--- src/rtl/lcd_pattern_sched_if.sv ---
`default_nettype none
// ============================================================================
// Module      : lcd_pattern_sched_if
// Description : Coordinate, mode-request and pixel bundle between the LCD
//               driver side (master) and the pattern scheduler (slave).
// Revision    : 1.0  initial release
// ============================================================================
interface lcd_pattern_sched_if;
    logic [10:0] pixel_xpos;
    logic [10:0] pixel_ypos;
    logic        auto_en;
    logic [1:0]  mode_req;
    logic        mode_req_vld;
    logic        mode_req_ack;
    logic [1:0]  cur_mode;
    logic [15:0] frame_cnt;
    logic [15:0] pixel_data;

    modport master (
        output pixel_xpos, pixel_ypos, auto_en, mode_req, mode_req_vld,
        input  mode_req_ack, cur_mode, frame_cnt, pixel_data
    );

    modport slave (
        input  pixel_xpos, pixel_ypos, auto_en, mode_req, mode_req_vld,
        output mode_req_ack, cur_mode, frame_cnt, pixel_data
    );
endinterface
`default_nettype wire

--- src/rtl/lcd_pattern_sched.sv ---
`default_nettype none
// ============================================================================
// Module      : lcd_pattern_sched
// Description : RGB565 test-pattern scheduler/generator. Chooses one of four
//               patterns (bars, solid cycle, checker, grid) from a manual
//               request or an auto-rotate schedule; mode changes take effect
//               only on frame boundaries. Optional 1-px white border overlay
//               is enabled by defining PAT_BORDER_EN.
// Revision    : 1.0  initial release
// ============================================================================
`ifndef LCD_H_DISP
`define LCD_H_DISP 480
`endif
`ifndef LCD_V_DISP
`define LCD_V_DISP 272
`endif

module lcd_pattern_sched #(
    parameter int H_DISP       = `LCD_H_DISP,
    parameter int V_DISP       = `LCD_V_DISP,
    parameter int DWELL_FRAMES = 60,
    parameter int CELL_LOG2    = 5
) (
    input  wire logic          lcd_pclk,
    input  wire logic          rst_n,
    lcd_pattern_sched_if.slave bus
);

    localparam logic [15:0] c_white = 16'hFFFF;
    localparam logic [15:0] c_black = 16'h0000;
    localparam logic [15:0] c_red   = 16'hF800;
    localparam logic [15:0] c_green = 16'h07E0;
    localparam logic [15:0] c_blue  = 16'h001F;

    localparam logic [10:0] c_h_disp = 11'(H_DISP);
    localparam logic [10:0] c_v_disp = 11'(V_DISP);
    localparam logic [10:0] c_h_last = 11'(H_DISP - 1);
    localparam logic [10:0] c_v_last = 11'(V_DISP - 1);
    localparam logic [10:0] c_b1     = 11'(H_DISP / 5 * 1);
    localparam logic [10:0] c_b2     = 11'(H_DISP / 5 * 2);
    localparam logic [10:0] c_b3     = 11'(H_DISP / 5 * 3);
    localparam logic [10:0] c_b4     = 11'(H_DISP / 5 * 4);

    localparam int c_dwell_w = (DWELL_FRAMES > 1) ? $clog2(DWELL_FRAMES) : 1;
    localparam logic [c_dwell_w-1:0] c_dwell_last = c_dwell_w'(DWELL_FRAMES - 1);

    typedef enum logic [0:0] {
        ST_MANUAL = 1'b0,
        ST_AUTO   = 1'b1
    } state_t;

    state_t               state_q,        state_d;
    logic [1:0]           cur_mode_q,     cur_mode_d;
    logic [15:0]          frame_cnt_q,    frame_cnt_d;
    logic [15:0]          pixel_data_q,   pixel_data_d;
    logic                 mode_req_ack_q, mode_req_ack_d;
    logic                 frame_end_q,    frame_end_d;
    logic                 pend_q,         pend_d;
    logic [1:0]           pend_mode_q,    pend_mode_d;
    logic [1:0]           solid_idx_q,    solid_idx_d;
    logic [c_dwell_w-1:0] dwell_q,        dwell_d;

    logic [10:0] w_x;
    logic [10:0] w_y;
    logic        w_active;
    logic [15:0] w_pat;
    logic        w_apply;

    assign w_x      = bus.pixel_xpos;
    assign w_y      = bus.pixel_ypos;
    assign w_active = (w_x < c_h_disp) && (w_y < c_v_disp);

    // Pattern pixel for the current coordinate under the mode held this cycle
    always_comb begin
        w_pat = c_black;
        case (cur_mode_q)
            2'd0: begin
                if      (w_x < c_b1) w_pat = c_white;
                else if (w_x < c_b2) w_pat = c_black;
                else if (w_x < c_b3) w_pat = c_red;
                else if (w_x < c_b4) w_pat = c_green;
                else                 w_pat = c_blue;
            end
            2'd1: begin
                case (solid_idx_q)
                    2'd0:    w_pat = c_red;
                    2'd1:    w_pat = c_green;
                    2'd2:    w_pat = c_blue;
                    default: w_pat = c_white;
                endcase
            end
            2'd2: w_pat = (w_x[CELL_LOG2] ^ w_y[CELL_LOG2]) ? c_white : c_black;
            default: begin
                w_pat = ((w_x[CELL_LOG2-1:0] == '0) || (w_y[CELL_LOG2-1:0] == '0))
                        ? c_white : c_black;
            end
        endcase
        if (!w_active) begin
            w_pat = c_black;
        end
`ifdef PAT_BORDER_EN
        if (w_active && ((w_x == '0) || (w_x == c_h_last) ||
                         (w_y == '0) || (w_y == c_v_last))) begin
            w_pat = c_white;
        end
`endif
    end

    // Next-state: frame-end detection, scheduling FSM and request capture
    always_comb begin
        state_d        = state_q;
        cur_mode_d     = cur_mode_q;
        frame_cnt_d    = frame_cnt_q;
        pend_d         = pend_q;
        pend_mode_d    = pend_mode_q;
        solid_idx_d    = solid_idx_q;
        dwell_d        = dwell_q;
        mode_req_ack_d = 1'b0;
        w_apply        = 1'b0;
        pixel_data_d   = w_pat;
        frame_end_d    = (w_x == c_h_last) && (w_y == c_v_last);

        if (frame_end_q) begin
            frame_cnt_d = frame_cnt_q + 16'd1;
            solid_idx_d = solid_idx_q + 2'd1;
            // A pending manual request is always honoured at the boundary
            if (pend_q) begin
                cur_mode_d = pend_mode_q;
                w_apply    = 1'b1;
            end
            case (state_q)
                ST_MANUAL: begin
                    if (bus.auto_en) begin
                        state_d = ST_AUTO;
                        dwell_d = '0;
                    end
                end
                default: begin
                    if (!bus.auto_en) begin
                        state_d = ST_MANUAL;
                    end else if (pend_q) begin
                        dwell_d = '0;
                    end else if (dwell_q == c_dwell_last) begin
                        cur_mode_d = cur_mode_q + 2'd1;
                        dwell_d    = '0;
                    end else begin
                        dwell_d = dwell_q + 1'b1;
                    end
                end
            endcase
            mode_req_ack_d = w_apply;
        end

        if (w_apply) begin
            pend_d = 1'b0;
        end
        // A strobe in the frame-end cycle survives as pending for next frame
        if (bus.mode_req_vld) begin
            pend_d      = 1'b1;
            pend_mode_d = bus.mode_req;
        end
    end

    // State and registered outputs
    always_ff @(posedge lcd_pclk or negedge rst_n) begin
        if (!rst_n) begin
            state_q        <= ST_MANUAL;
            cur_mode_q     <= 2'd0;
            frame_cnt_q    <= 16'd0;
            pixel_data_q   <= 16'd0;
            mode_req_ack_q <= 1'b0;
            frame_end_q    <= 1'b0;
            pend_q         <= 1'b0;
            pend_mode_q    <= 2'd0;
            solid_idx_q    <= 2'd0;
            dwell_q        <= '0;
        end else begin
            state_q        <= state_d;
            cur_mode_q     <= cur_mode_d;
            frame_cnt_q    <= frame_cnt_d;
            pixel_data_q   <= pixel_data_d;
            mode_req_ack_q <= mode_req_ack_d;
            frame_end_q    <= frame_end_d;
            pend_q         <= pend_d;
            pend_mode_q    <= pend_mode_d;
            solid_idx_q    <= solid_idx_d;
            dwell_q        <= dwell_d;
        end
    end

    assign bus.pixel_data   = pixel_data_q;
    assign bus.cur_mode     = cur_mode_q;
    assign bus.frame_cnt    = frame_cnt_q;
    assign bus.mode_req_ack = mode_req_ack_q;

endmodule
`default_nettype wire

--- src/flat_wrapper.sv ---
// flat-port wrapper written by rule: the top's interface ports become plain ports
module lcd_pattern_sched_flat 
#(
    parameter int H_DISP       = `LCD_H_DISP,
    parameter int V_DISP       = `LCD_V_DISP,
    parameter int DWELL_FRAMES = 60,
    parameter int CELL_LOG2    = 5
)
  (lcd_pclk, rst_n, bus_pixel_xpos, bus_pixel_ypos, bus_auto_en, bus_mode_req, bus_mode_req_vld, bus_mode_req_ack, bus_cur_mode, bus_frame_cnt, bus_pixel_data);
  lcd_pattern_sched_if bus_i ();
  input  wire logic lcd_pclk;
  input  wire logic rst_n;
  input wire logic [$bits(bus_i.pixel_xpos)-1:0] bus_pixel_xpos;
  input wire logic [$bits(bus_i.pixel_ypos)-1:0] bus_pixel_ypos;
  input wire logic [$bits(bus_i.auto_en)-1:0] bus_auto_en;
  input wire logic [$bits(bus_i.mode_req)-1:0] bus_mode_req;
  input wire logic [$bits(bus_i.mode_req_vld)-1:0] bus_mode_req_vld;
  output wire logic [$bits(bus_i.mode_req_ack)-1:0] bus_mode_req_ack;
  output wire logic [$bits(bus_i.cur_mode)-1:0] bus_cur_mode;
  output wire logic [$bits(bus_i.frame_cnt)-1:0] bus_frame_cnt;
  output wire logic [$bits(bus_i.pixel_data)-1:0] bus_pixel_data;
  assign bus_i.pixel_xpos = bus_pixel_xpos;
  assign bus_i.pixel_ypos = bus_pixel_ypos;
  assign bus_i.auto_en = bus_auto_en;
  assign bus_i.mode_req = bus_mode_req;
  assign bus_i.mode_req_vld = bus_mode_req_vld;
  assign bus_mode_req_ack = bus_i.mode_req_ack;
  assign bus_cur_mode = bus_i.cur_mode;
  assign bus_frame_cnt = bus_i.frame_cnt;
  assign bus_pixel_data = bus_i.pixel_data;
  lcd_pattern_sched #(.H_DISP(H_DISP), .V_DISP(V_DISP), .DWELL_FRAMES(DWELL_FRAMES), .CELL_LOG2(CELL_LOG2)) u_core (.lcd_pclk(lcd_pclk), .rst_n(rst_n), .bus(bus_i));
endmodule
--- config.mk ---
export PLATFORM = ihp-sg13g2
export DESIGN_NAME = lcd_pattern_sched_flat
export DESIGN_NICKNAME = d
export VERILOG_FILES = /design/src/rtl/lcd_pattern_sched_if.sv /design/src/rtl/lcd_pattern_sched.sv /design/src/flat_wrapper.sv
export SDC_FILE = /design/constraint.sdc
export NUM_CORES = 1
export LEC_CHECK = 0
export ABC_AREA = 1
export BUFFER_PORTS_ARGS = -buffer_cell sg13g2_buf_2
export CAP_MARGIN = 10
export CORE_ASPECT_RATIO = 0.75
export CORE_MARGIN = 20
export CORE_UTILIZATION = 32
export DETAILED_ROUTE_END_ITERATION = 10
export HOLD_SLACK_MARGIN = 0.02
export PLACE_DENSITY = 0.56
export RECOVER_POWER = 25
export SLEW_MARGIN = 30
export SYNTH_ARGS = -nofsm -noshare
export SYNTH_HDL_FRONTEND = slang
export SYNTH_SLANG_ARGS = --single-unit
export TNS_END_PERCENT = 1
--- constraint.sdc ---
create_clock -name lcd_pclk -period 1.6 [get_ports lcd_pclk]
set_clock_uncertainty 0.15 [all_clocks]
set_input_delay 0.16 -clock lcd_pclk [delete_from_list [all_inputs] [get_ports lcd_pclk]]
set_output_delay 0.16 -clock lcd_pclk [all_outputs]
set_load 0.01 [all_outputs]
# --- After elaboration in Yosys (flattened, before gate mapping) ---
# Cells that the tools add are included.
op_classes:
  addsub: 4
  order_cmp: 6
  n_eq_ne: 7
  mux: 24
  bitwise: 1
  n_reduce_logical: 9
op_table:
  columns: ["cell", "n"]
  rows:
  - ["2-to-1 mux 16 bit", 6]
  - ["one-hot mux 16 bit (3 select lines)", 2]
  - ["less-than comparator 11 x 9 -> 1 bit, second input constant", 4]
  - ["2-to-1 mux 6 bit", 5]
  - ["== test 11 x 9 -> 1 bit, second input constant", 2]
  - ["adder 16 x 1 -> 16 bit, second input constant", 1]
  - ["less-than comparator 11 x 7 -> 1 bit, second input constant", 1]
  - ["less-than comparator 11 x 8 -> 1 bit, second input constant", 1]
  - ["2-to-1 mux 11 bit", 1]
  - ["zero test 5 bit", 2]
  - ["2-to-1 mux 2 bit", 5]
  - ["adder 6 x 1 -> 6 bit, second input constant", 1]
  - ["== test 6 bit, second input constant", 1]
  - ["2-to-1 mux 1 bit", 5]
  - ["adder 2 x 1 -> 2 bit, second input constant", 2]
  - ["== test 2 x 1 -> 1 bit, second input constant", 2]
  - ["== test 2 bit, second input constant", 2]
  - ["zero test 2 bit", 2]
  - ["logical AND 1 bit", 2]
  - ["AND reduction 2 bit", 1]
  - ["nonzero test 2 bit", 1]
  - ["logical OR 1 bit", 1]
  - ["XOR 1 bit", 1]
totals:
  regBits: 48
  inputBits: 28
  output_inout_bits: 35
  elab_cells: 61

# --- Longest topological paths before layout ---
# Gate-level depths: netlist (run 1).
logic_depth:
  ltp_word: 7
  mapped_depth: 9
  depth_no_buf: 9

# --- Worst setup path after synthesis (run 1) ---
# Ideal clock, no wire load.
synth_timing:
  kind: "reg2reg"
  from: "register u_core.frame_cnt_q[0] (netlist: u_core.bus.frame_cnt[0])"
  to: "register u_core.frame_cnt_q[15] (netlist: u_core.bus.frame_cnt[15])"
  setup_time_ps: 123
  arrival_ps: 1309
  required_ps: 1327
  path_slack_ps: 18
  stages_incl_launch_ff: 9
  path_buffers: 0
  synth_period_minus_slack_ps: 1582
  cell_sequence: "dfrbpq_1 > nand2_2 > nor2_2 > nand4_1 > nor3_2 > nand3_1 > nor3_2 > nand3_1 > xnor2_1"
synth_via:
  elab_chain_len: 1
synth_rtl:
  columns: ["item", "line_no", "source"]
  rows:
  - ["from (decl)", "lcd_pattern_sched.sv:54", "logic [15:0] frame_cnt_q, frame_cnt_d;"]
  - ["from (signal assigned)", "lcd_pattern_sched.sv:180", "frame_cnt_q <= frame_cnt_d;"]
  - ["adder 16 x 1 -> 16 bit", "lcd_pattern_sched.sv:124", "frame_cnt_d = frame_cnt_q + 16'd1;"]
# No other way between the ends.
# A chain may end at the register's enable or synchronous reset.

# --- Worst setup path in the final report (run 1) ---
layout_timing:
  from: "input bus_pixel_ypos[9]"
  to: "register u_core.pixel_data_q[14] (netlist: u_core.bus.pixel_data[14])"
layout_via:
  elab_chain_len: 3
layout_rtl:
  columns: ["item", "line_no", "source"]
  rows:
  - ["from (decl)", "flat_wrapper.sv:14", "input wire logic [$bits(bus_i.pixel_ypos)-1:0] bus_pixel_ypos;"]
  - ["less-than comparator 11 x 9 -> 1 bit", "lcd_pattern_sched.sv:71", "assign w_active = (w_x < c_h_disp) && (w_y < c_v_disp);"]
  - ["logical AND 1 bit", "lcd_pattern_sched.sv:71", null]
  - ["2-to-1 mux 16 bit", "lcd_pattern_sched.sv:98", "if (!w_active) begin"]
  - ["to (signal assigned)", "lcd_pattern_sched.sv:181", "pixel_data_q <= pixel_data_d;"]
  - ["to (decl)", "lcd_pattern_sched.sv:55", "logic [15:0] pixel_data_q, pixel_data_d;"]
# No other way between the ends.

==> results of run 1 <==
==> stage by stage <==
stage,worst slack [ns],cells,power [µW]
2_1_floorplan,0.0181,202,1200
3_3_place_gp,0.169,260,1240
3_5_place_dp,0.145,260,1240
4_1_cts,0.105,292,1690
5_1_grt,-0.000742,293,1730
6_report,0.0684,293,1670
==> worst paths after layout <==
| path | startpoint | endpoint | slack [ns] |
|---|---|---|---|
| worst max-delay path | bus_pixel_ypos[9] | u_core.bus.pixel_data[14] | 0.07 |
| worst min-delay path | bus_auto_en | u_core.state_q | 0.03 |
| worst max register to register | u_core.frame_end_q | u_core.bus.frame_cnt[13] | 0.18 |
| worst min register to register | u_core.bus.frame_cnt[15] | u_core.bus.frame_cnt[15] | 0.13 |
| max in group asynchronous | rst_n | u_core.dwell_q[3] | 0.46 |
| min in group asynchronous | rst_n | u_core.bus.frame_cnt[8] | 0.45 |
==> flip-flops by register name (all words and copies together) (netlist names), 2 cells and up <==
register	cells
u_core.bus.pixel_data	3
u_core.pend_mode_q	2
u_core.bus.frame_cnt	16
u_core.dwell_q	6
u_core.solid_idx_q	2
u_core.bus.cur_mode	2
==> area by class of cell <==
type / count / area share
sequential: 35 / 0.416
multi-input combinational: 122 / 0.283
timing repair buffer: 91 / 0.222
inverter: 31 / 0.0409
clock buffer: 9 / 0.0317
clock inverter: 5 / 0.00660
==> metal layers <==
layer / routed length [µm] / up-vias
Metal1: - / 855
Metal2: 3540 / 655
Metal3: 2830 / 8
Metal4: 55 / 0
Metal5: 0 / -
==> worst min-delay path: stages <==
cell,delay (ns)
buf_2,0.07
nand2_1,0.08
o21ai_1,0.06
==> cells by family after synthesis <==
group / Yosys count / synth area share
simple gates: 78 / 0.215
buf+inv: 45 / 0.0858
xor+xnor: 13 / 0.0599
compound gates: 31 / 0.0950
flops: 35 / 0.544
==> layout by cell type, fill, tap and decap left out, drive strengths merged <==
cell type	count
buf	82
inv	36
dfrbpq	35
a21oi	18
dlygate4sd3	18
nand2	18
nand3	17
nor2	16
nor3	13
o21ai	8
xnor2	7
nor2b	7
xor2	6
nand4	4
a21o	3
nor4	2
nand2b	1
a22oi	1
a221oi	1
==> where the power goes <==
group          switching, µW  internal [µW]
combinational           37.1           50.2
sequential             0.748           1170
clock                    202            215
total                    240           1430
==> repair_timing <==
| item | CTS | global route |
|---|---|---|
| endpoints found under the setup margin | 0 | 3 |
| setup buffers | 0 | 1 |
| hold endpoints to repair | 8 | 0 |
| hold buffers | 18 | 0 |
==> impl_metrics.toml, run 1 <==
[outcome]
status = "completed"

[power]
p_per_area_nw_per_um2 = 406
p_leak_uw = 0.353
irDropWorstVdd_uv = 4630

[synthesis]
synth-seq-area-share = 0.544
syn_inst = 202
synth.most_common_cell = "dfrbpq_1"
netlist_area_um2 = 3150
synth.area.top_cells = "dfrbpq_1, inv_1, a21oi_1, nand3_1, nand2_1"
ys_ff_latch = 35
synth_top_cell_by_area = "dfrbpq_1"
synth_common_cells = "dfrbpq_1, inv_1, a21oi_1"
synth.distinct_cells = 21
synth_nets = 230
synth_top_area_share = 0.544
ys_warn_count = 1
synth-main-ff-cell = "dfrbpq_1"
syn_avg_cell_area_um2 = 15.6

[timing]
drv_slew = 0
fin_crit_ns = 1.53
setup_tns_ns = 0
finalCritPeriodShare = 0.957
drv_fanout = 0
finalSetupViolations = 0
worst_pin_slew_ns = 0.218
timing.hold.ws_ns = 0.0315
slew_headroom = 0.913
hold_violations = 0
fmax_ghz = 0.653

[detailed_routing]
vias = 1518
drt_iter0_markers = 39
wl_mm = 6.42
drcViolationCount = 0
route.detailed.wl_per_inst_um = 21.9
avgViaCountPerCell = 5.18
dr.pass1.iters = 4
drtAntennaViolNets = 0

[grt]
grt_max_degree = 9
antenna_found_initial = 0
metal4_usage = 0
grt_most_used_layer = "Metal2"
overflow = 0
use_metal3 = 0.0764
track_usage = 0.0474
gr-usage-metal2 = 0.119
grt_pass1_vias = 1630
grt_pass1_wl_mm = 10.1

[layout]
drive_above_1_share = 0.215
n_fill_cell = 615
syn_to_final_growth_pct = 30.8
multiInputGateArea_um2 = 1170
fin_util = 0.434
final_nets = 318
seqCellArea_um2 = 1710
stdcell_area_um2 = 4120
antenna_cells = 0

[cts]
htree_levels = 3
cts_resized = 0
cts_tree = "built"
clk_latency_ns = 0.22
root_buffer = "buf_4"
cts.sinks = 35
numCtsBuffers = 9
path_clk_slew_ns = 0.04
clock_path_buffers = 2

[min_path]
hold_depth = 3
hold_class = "in2reg"

[die]
n_tap_cell = 0
core_area_um2 = 9500
dieWidth_um = 155
start_util = 0.332
ioPinCount = 63
die-area_um2 = 19500
rows = 22
die_h_um = 126

[setup_path]
critical_path_buf_inv_count = 4
cp.arrival_ns = 1.47
crit_path_max_fanout = 3
cp.depth = 10
cp_top_family = "buffers and inverters"
slowest_delay_ns = 0.40
crit_chain = "dlygate4sd3_1, buf_2, nor2_1, dlygate4sd3_1, nand3_1, nor2_1, a21oi_1, nand4_1, buf_2, a21oi_1"
startpoint_type = "input pin"
required_ns = 1.54
end_kind = "flip-flop"
reg2reg_depth = 9
critPathKind = "in2reg"
cp_slowest_cell = "dlygate4sd3_1"

[placed_design]
placed_area_um2 = 3690
gp_congestion = 0.527
port_buffers = 62
place_hpwl_mm = 5.01

[run]
max-cap-violations = 0
Note: power is estimated with default switching activity, not from simulation.
==> inputs of run 2 (changes only) <==
--- a/config.mk
+++ b/config.mk
@@ -16,4 +16,5 @@
 export PLACE_DENSITY = 0.56
 export RECOVER_POWER = 25
+export SETUP_SLACK_MARGIN = 0.1
 export SLEW_MARGIN = 30
 export SYNTH_ARGS = -nofsm -noshare
==> constraint.sdc (replaced) <==
create_clock -name lcd_pclk -period 1.6 [get_ports lcd_pclk]
set_clock_uncertainty 0.15 [all_clocks]
set_input_delay 0 -clock lcd_pclk [delete_from_list [all_inputs] [get_ports lcd_pclk]]
set_output_delay 0 -clock lcd_pclk [all_outputs]
set_load 0.01 [all_outputs]
==> run 2 against run 1 <==
Effect of this change:
- sequential share of layout area is 2.2 points lower
- first-iteration DRC count is 13% higher
- die area stayed put
- clock power hardly changed
==> impl_metrics.toml, run 2 (synthesis results as in run 1) <==
[timing]
drv_fanout = 0
fmax_ghz = 0.685
worst_pin_slew_ns = 0.230
finalCritPeriodShare = 0.912
drv_slew = 0
hold_violations = 0
finalSetupViolations = 0
fin_crit_ns = 1.46
rsz0062_at_grt = "true"
slew_headroom = 0.908
setup_tns_ns = 0
timing.hold.ws_ns = 0.0642

[grt]
overflow = 0
grt_pass1_wl_mm = 10.8
grt_pass1_vias = 1724
grt_max_degree = 9
antenna_found_initial = 0
track_usage = 0.0491

[layout]
fin_util = 0.459
post_layout_nonfiller_instances = 310
final_common_cell = "buf_2"
drive_above_1_share = 0.184
largest_reg_flops = 16
final_nets = 335
multiInputGateArea_um2 = 1170
seqCellArea_um2 = 1720
n_fill_cell = 590
syn_to_final_growth_pct = 38.3
final_cell_mix = "buf_2, inv_1, dfrbpq_1"
antenna_cells = 0

[setup_path]
cp.arrival_ns = 1.41
end_kind = "flip-flop"
required_ns = 1.55
startpoint_type = "flip-flop"
critPathKind = "reg2reg"
crit_path_max_fanout = 4

[cts]
clock_path_buffers = 2
root_buffer = "buf_4"
htree_levels = 3
path_clk_slew_ns = 0.04
cts.sinks = 35
numCtsBuffers = 9
cts_tree = "built"
clk_latency_ns = 0.22

[die]
start_util = 0.332
core_area_um2 = 9500
die-area_um2 = 19500
n_tap_cell = 0
die_h_um = 126
rows = 22
dieWidth_um = 155
ioPinCount = 63

[run]
max-cap-violations = 0

[detailed_routing]
avgViaCountPerCell = 5.15
wl_mm = 6.73
drcViolationCount = 0
dr.pass1.iters = 4
drt_iter0_markers = 44
route.detailed.wl_per_inst_um = 21.7
vias = 1597
drtAntennaViolNets = 0

[placed_design]
port_buffers = 62
place_inst = 260
gp_congestion = 0.525
place_hpwl_mm = 5.12

[power]
p_per_area_nw_per_um2 = 388
p_leak_uw = 0.344
irDropWorstVdd_uv = 5710

[outcome]
status = "completed"

[min_path]
hold_class = "in2reg"
==> run 2: area by class of cell <==
cell class / instances / area share
sequential: 35 / 0.394
multi-input combinational: 122 / 0.268
timing repair buffer: 108 / 0.264
inverter: 31 / 0.0387
clock buffer: 9 / 0.0300
clock inverter: 5 / 0.00624
==> run 2: timing repair <==
action                                 4_1_cts  5_1_grt
hold buffers                                32        0
pin swaps                                    5        3
gates resized for setup                      2        1
setup buffers                                3        1
endpoints found under the hold margin       21        0
setup endpoints to repair                    2        8
==> run 2: through the flow <==
stage | cell area (µm²) | setup slack, ns | power (µW)
3_5_place_dp | 3690 | 0.0666 | 1240
6_report | 4360 | 0.141 | 1690
5_1_grt | 4360 | 0.0276 | 1740
2_1_floorplan | 3150 | 0.0181 | 1200
4_1_cts | 4390 | 0.116 | 1710
3_3_place_gp | 3690 | 0.126 | 1240
==> run 2: routing by layer <==
layer / track usage / wire length, µm
Metal4: 0 / 82
Metal2: 0.129 / 3850
Metal3: 0.0746 / 2790
Metal5: 0 / 0
==> run 2: worst max-delay path, stage by stage, from the launching register on <==
cell,delay [ns]
dfrbpq_1,0.23
nand2_2,0.08
nor2_2,0.07
nand4_1,0.14
nor3_2,0.13
nand3_1,0.15
nor3_2,0.14
nand3_1,0.14
xnor2_1,0.11
==> run 2: worst paths after layout <==
check / startpoint / to / slack [ns] / cells after the start
setup reg to reg: u_core.bus.frame_cnt[0] / u_core.bus.frame_cnt[15] / 0.14 / 8
max in group asynchronous: rst_n / u_core.frame_end_q / 0.56 / 4
hold reg to reg: u_core.bus.frame_cnt[15] / u_core.bus.frame_cnt[15] / 0.14 / 1
min in group asynchronous: rst_n / u_core.bus.frame_cnt[7] / 0.30 / 2
setup / recovery: u_core.bus.frame_cnt[0] / u_core.bus.frame_cnt[15] / 0.14 / 8
hold / removal: bus_pixel_xpos[1] / u_core.bus.pixel_data[10] / 0.06 / 6
==> run 2: report_power, final <==
part,total [µW],switching (µW),internal (µW)
registers,1170,0.678,1170
clock network,417,202,215
logic,106,39.0,66.7
==> inputs of run 3 (changes only) <==
--- a/config.mk
+++ b/config.mk
@@ -6,5 +6,4 @@
 export NUM_CORES = 1
 export LEC_CHECK = 0
-export ABC_AREA = 1
 export BUFFER_PORTS_ARGS = -buffer_cell sg13g2_buf_2
 export CAP_MARGIN = 10
@@ -14,5 +13,5 @@
 export DETAILED_ROUTE_END_ITERATION = 10
 export HOLD_SLACK_MARGIN = 0.02
-export PLACE_DENSITY = 0.56
+export PLACE_DENSITY = 0.55
 export RECOVER_POWER = 25
 export SETUP_SLACK_MARGIN = 0.1
--- a/constraint.sdc
+++ b/constraint.sdc
@@ -3,3 +3,3 @@
 set_input_delay 0 -clock lcd_pclk [delete_from_list [all_inputs] [get_ports lcd_pclk]]
 set_output_delay 0 -clock lcd_pclk [all_outputs]
-set_load 0.01 [all_outputs]
+set_load 0.1 [all_outputs]
==> run 3 against run 2 <==
Effect of this change:
- sequential share of layout area up 0.94 points
- maximum frequency up 5.0%
- clock power up 1%
- total power up 0.14%
- cell count down 11%
- largest power group unchanged
==> impl_metrics.toml, run 3 <==
[die]
die-area_um2 = 19700
die_h_um = 127
core_area_um2 = 9580
n_tap_cell = 0
ioPinCount = 63
rows = 22
dieWidth_um = 156
start_util = 0.335

[layout]
syn_to_final_growth_pct = 33.0
final_cell_mix = "buf_2, dfrbpq_1, dlygate4sd3_1"
antenna_cells = 0
stdcell_area_um2 = 4270
n_fill_cell = 583
multiInputGateArea_um2 = 1340
largest_reg_flops = 16
drive_above_1_share = 0.267
fin_util = 0.445
final_common_cell = "buf_2"
final_nets = 302
seqCellArea_um2 = 1720

[synthesis]
synth.area.top_cells = "dfrbpq_1, xnor2_1, xor2_1, buf_1, nand2_1"
synth_top_area_share = 0.534
syn_inst = 185
ys_ff_latch = 35
syn_avg_cell_area_um2 = 17.3
synth-main-ff-cell = "dfrbpq_1"
ys_warn_count = 1
synth.most_common_cell = "dfrbpq_1"
synth_common_cells = "dfrbpq_1, buf_1, nand2_1, xnor2_1, nor2_1"
synth.distinct_cells = 24
synth-seq-area-share = 0.534
synth_top_cell_by_area = "dfrbpq_1"
netlist_area_um2 = 3210
synth_nets = 213

[cts]
htree_levels = 3
numCtsBuffers = 9
cts.sinks = 35
cts_tree = "built"
clock_path_buffers = 2
post-cts-setup-buffers = 0
root_buffer = "buf_4"
path_clk_slew_ns = 0.04
clk_latency_ns = 0.22

[setup_path]
slowest_delay_ns = 0.38
r2r-start = "u_core.bus.cur_mode[0]"
cp.depth = 6
reg2reg_depth = 6
critPathKind = "reg2reg"
required_ns = 1.54
startpoint_type = "flip-flop"
startpoint = "u_core.bus.cur_mode[0]"
end_kind = "flip-flop"
crit_path_max_fanout = 7
critical_path_buf_inv_count = 2
cp.arrival_ns = 1.33
cp_top_family = "buffers and inverters"
crit_chain = "buf_1, nor3_1, dlygate4sd3_1, nand2_1, o21ai_1, a21oi_1"
cp_slowest_cell = "dlygate4sd3_1"

[placed_design]
placed_area_um2 = 3720
gp_congestion = 0.512
port_buffers = 62
place_hpwl_mm = 5.05

[power]
p_leak_uw = 0.356
irDropWorstVdd_uv = 3420
p_per_area_nw_per_um2 = 397

[timing]
finalCritPeriodShare = 0.868
drv_fanout = 0
hold_violations = 0
slew_headroom = 0.881
worst_pin_slew_ns = 0.297
drv_slew = 0
setup_tns_ns = 0
fmax_ghz = 0.720
fin_crit_ns = 1.39
finalSetupViolations = 0
rsz0062_at_grt = "false"

[grt]
grt_max_degree = 9
antenna_found_initial = 0
track_usage = 0.0469
overflow = 0
grt_pass1_vias = 1573
grt_pass1_wl_mm = 10.1

[detailed_routing]
dr.pass1.iters = 4
vias = 1520
route.detailed.wl_per_inst_um = 23.7
drt_iter0_markers = 35
drtAntennaViolNets = 0
wl_mm = 6.57
drcViolationCount = 0
avgViaCountPerCell = 5.49

[outcome]
status = "completed"

[min_path]
hold_start = "bus_pixel_xpos[3]"
hold_depth = 4
hold_class = "in2reg"

[run]
max-cap-violations = 0
run 3: path summary, 6_finish.rpt:
path,to,slack [ns]
setup / recovery,u_core.bus.pixel_data[4],0.21
hold / removal,u_core.bus.pixel_data[10],0.07
setup reg to reg,u_core.bus.pixel_data[4],0.21
hold reg to reg,u_core.bus.frame_cnt[15],0.14
max in group asynchronous,u_core.bus.frame_cnt[7],0.59
min in group asynchronous,u_core.bus.frame_cnt[0],0.22
run 3: what timing repair did:
action	CTS	global route
hold endpoints to repair	14	3
hold buffers	23	2
resized for setup	0	0
setup endpoints to repair	0	1
run 3: logic make-up (layout without fill, tap and decap cells):
| family | after synthesis | count (layout) | share of synthesized area |
|---|---|---|---|
| AO/OA/AOI/OAI | 19 | 19 | 0.0616 |
| flip-flops | 35 | 35 | 0.534 |
| AND/OR/NAND/NOR | 79 | 79 | 0.223 |
| multiplexers | 5 | 5 | 0.0283 |
| buffers and inverters | 24 | 116 | 0.0492 |
| XOR/XNOR | 23 | 23 | 0.104 |
run 3: routing by layer:
layer	GRT usage	wire, µm	vias to the layer above
Metal4	0	100	0
Metal1	-	-	833
Metal5	0	0	-
Metal2	0.115	3410	675
Metal3	0.0773	3070	12
run 3: power breakdown:
group          internal (µW)  total, µW  switching, µW
combinational           59.9       99.1           39.2
sequential              1170       1170           1.29
clock                    215        422            206
total                   1450       1690            247
run 3: layout make-up:
| class | count | area share |
|---|---|---|
| clock buffer | 9 | 0.0306 |
| clock inverter | 5 | 0.00638 |
| inverter | 9 | 0.0115 |
| multi-input combinational | 126 | 0.313 |
| sequential | 35 | 0.403 |
| timing repair buffer | 93 | 0.235 |
run 3: worst reg2reg max path: cells and delay by family (launching register included):
kind / cells / stage delay [ns]
and+or+nand+nor: 2 / 0.16
DFF: 1 / 0.24
AOI/OAI and AO/OA: 2 / 0.18
buffers and inverters: 2 / 0.52
run 3: through the flow:
step / instances / setup slack [ns] / hold WS (ns) / total power [µW]
2_1_floorplan: 185 / 0.132 / -0.0691 / 1200
3_3_place_gp: 239 / 0.309 / 0.0155 / 1250
3_5_place_dp: 239 / 0.298 / 0.0186 / 1250
4_1_cts: 276 / 0.148 / 0.0453 / 1710
5_1_grt: 277 / 0.165 / 0.0766 / 1740
6_report: 277 / 0.210 / 0.0661 / 1690
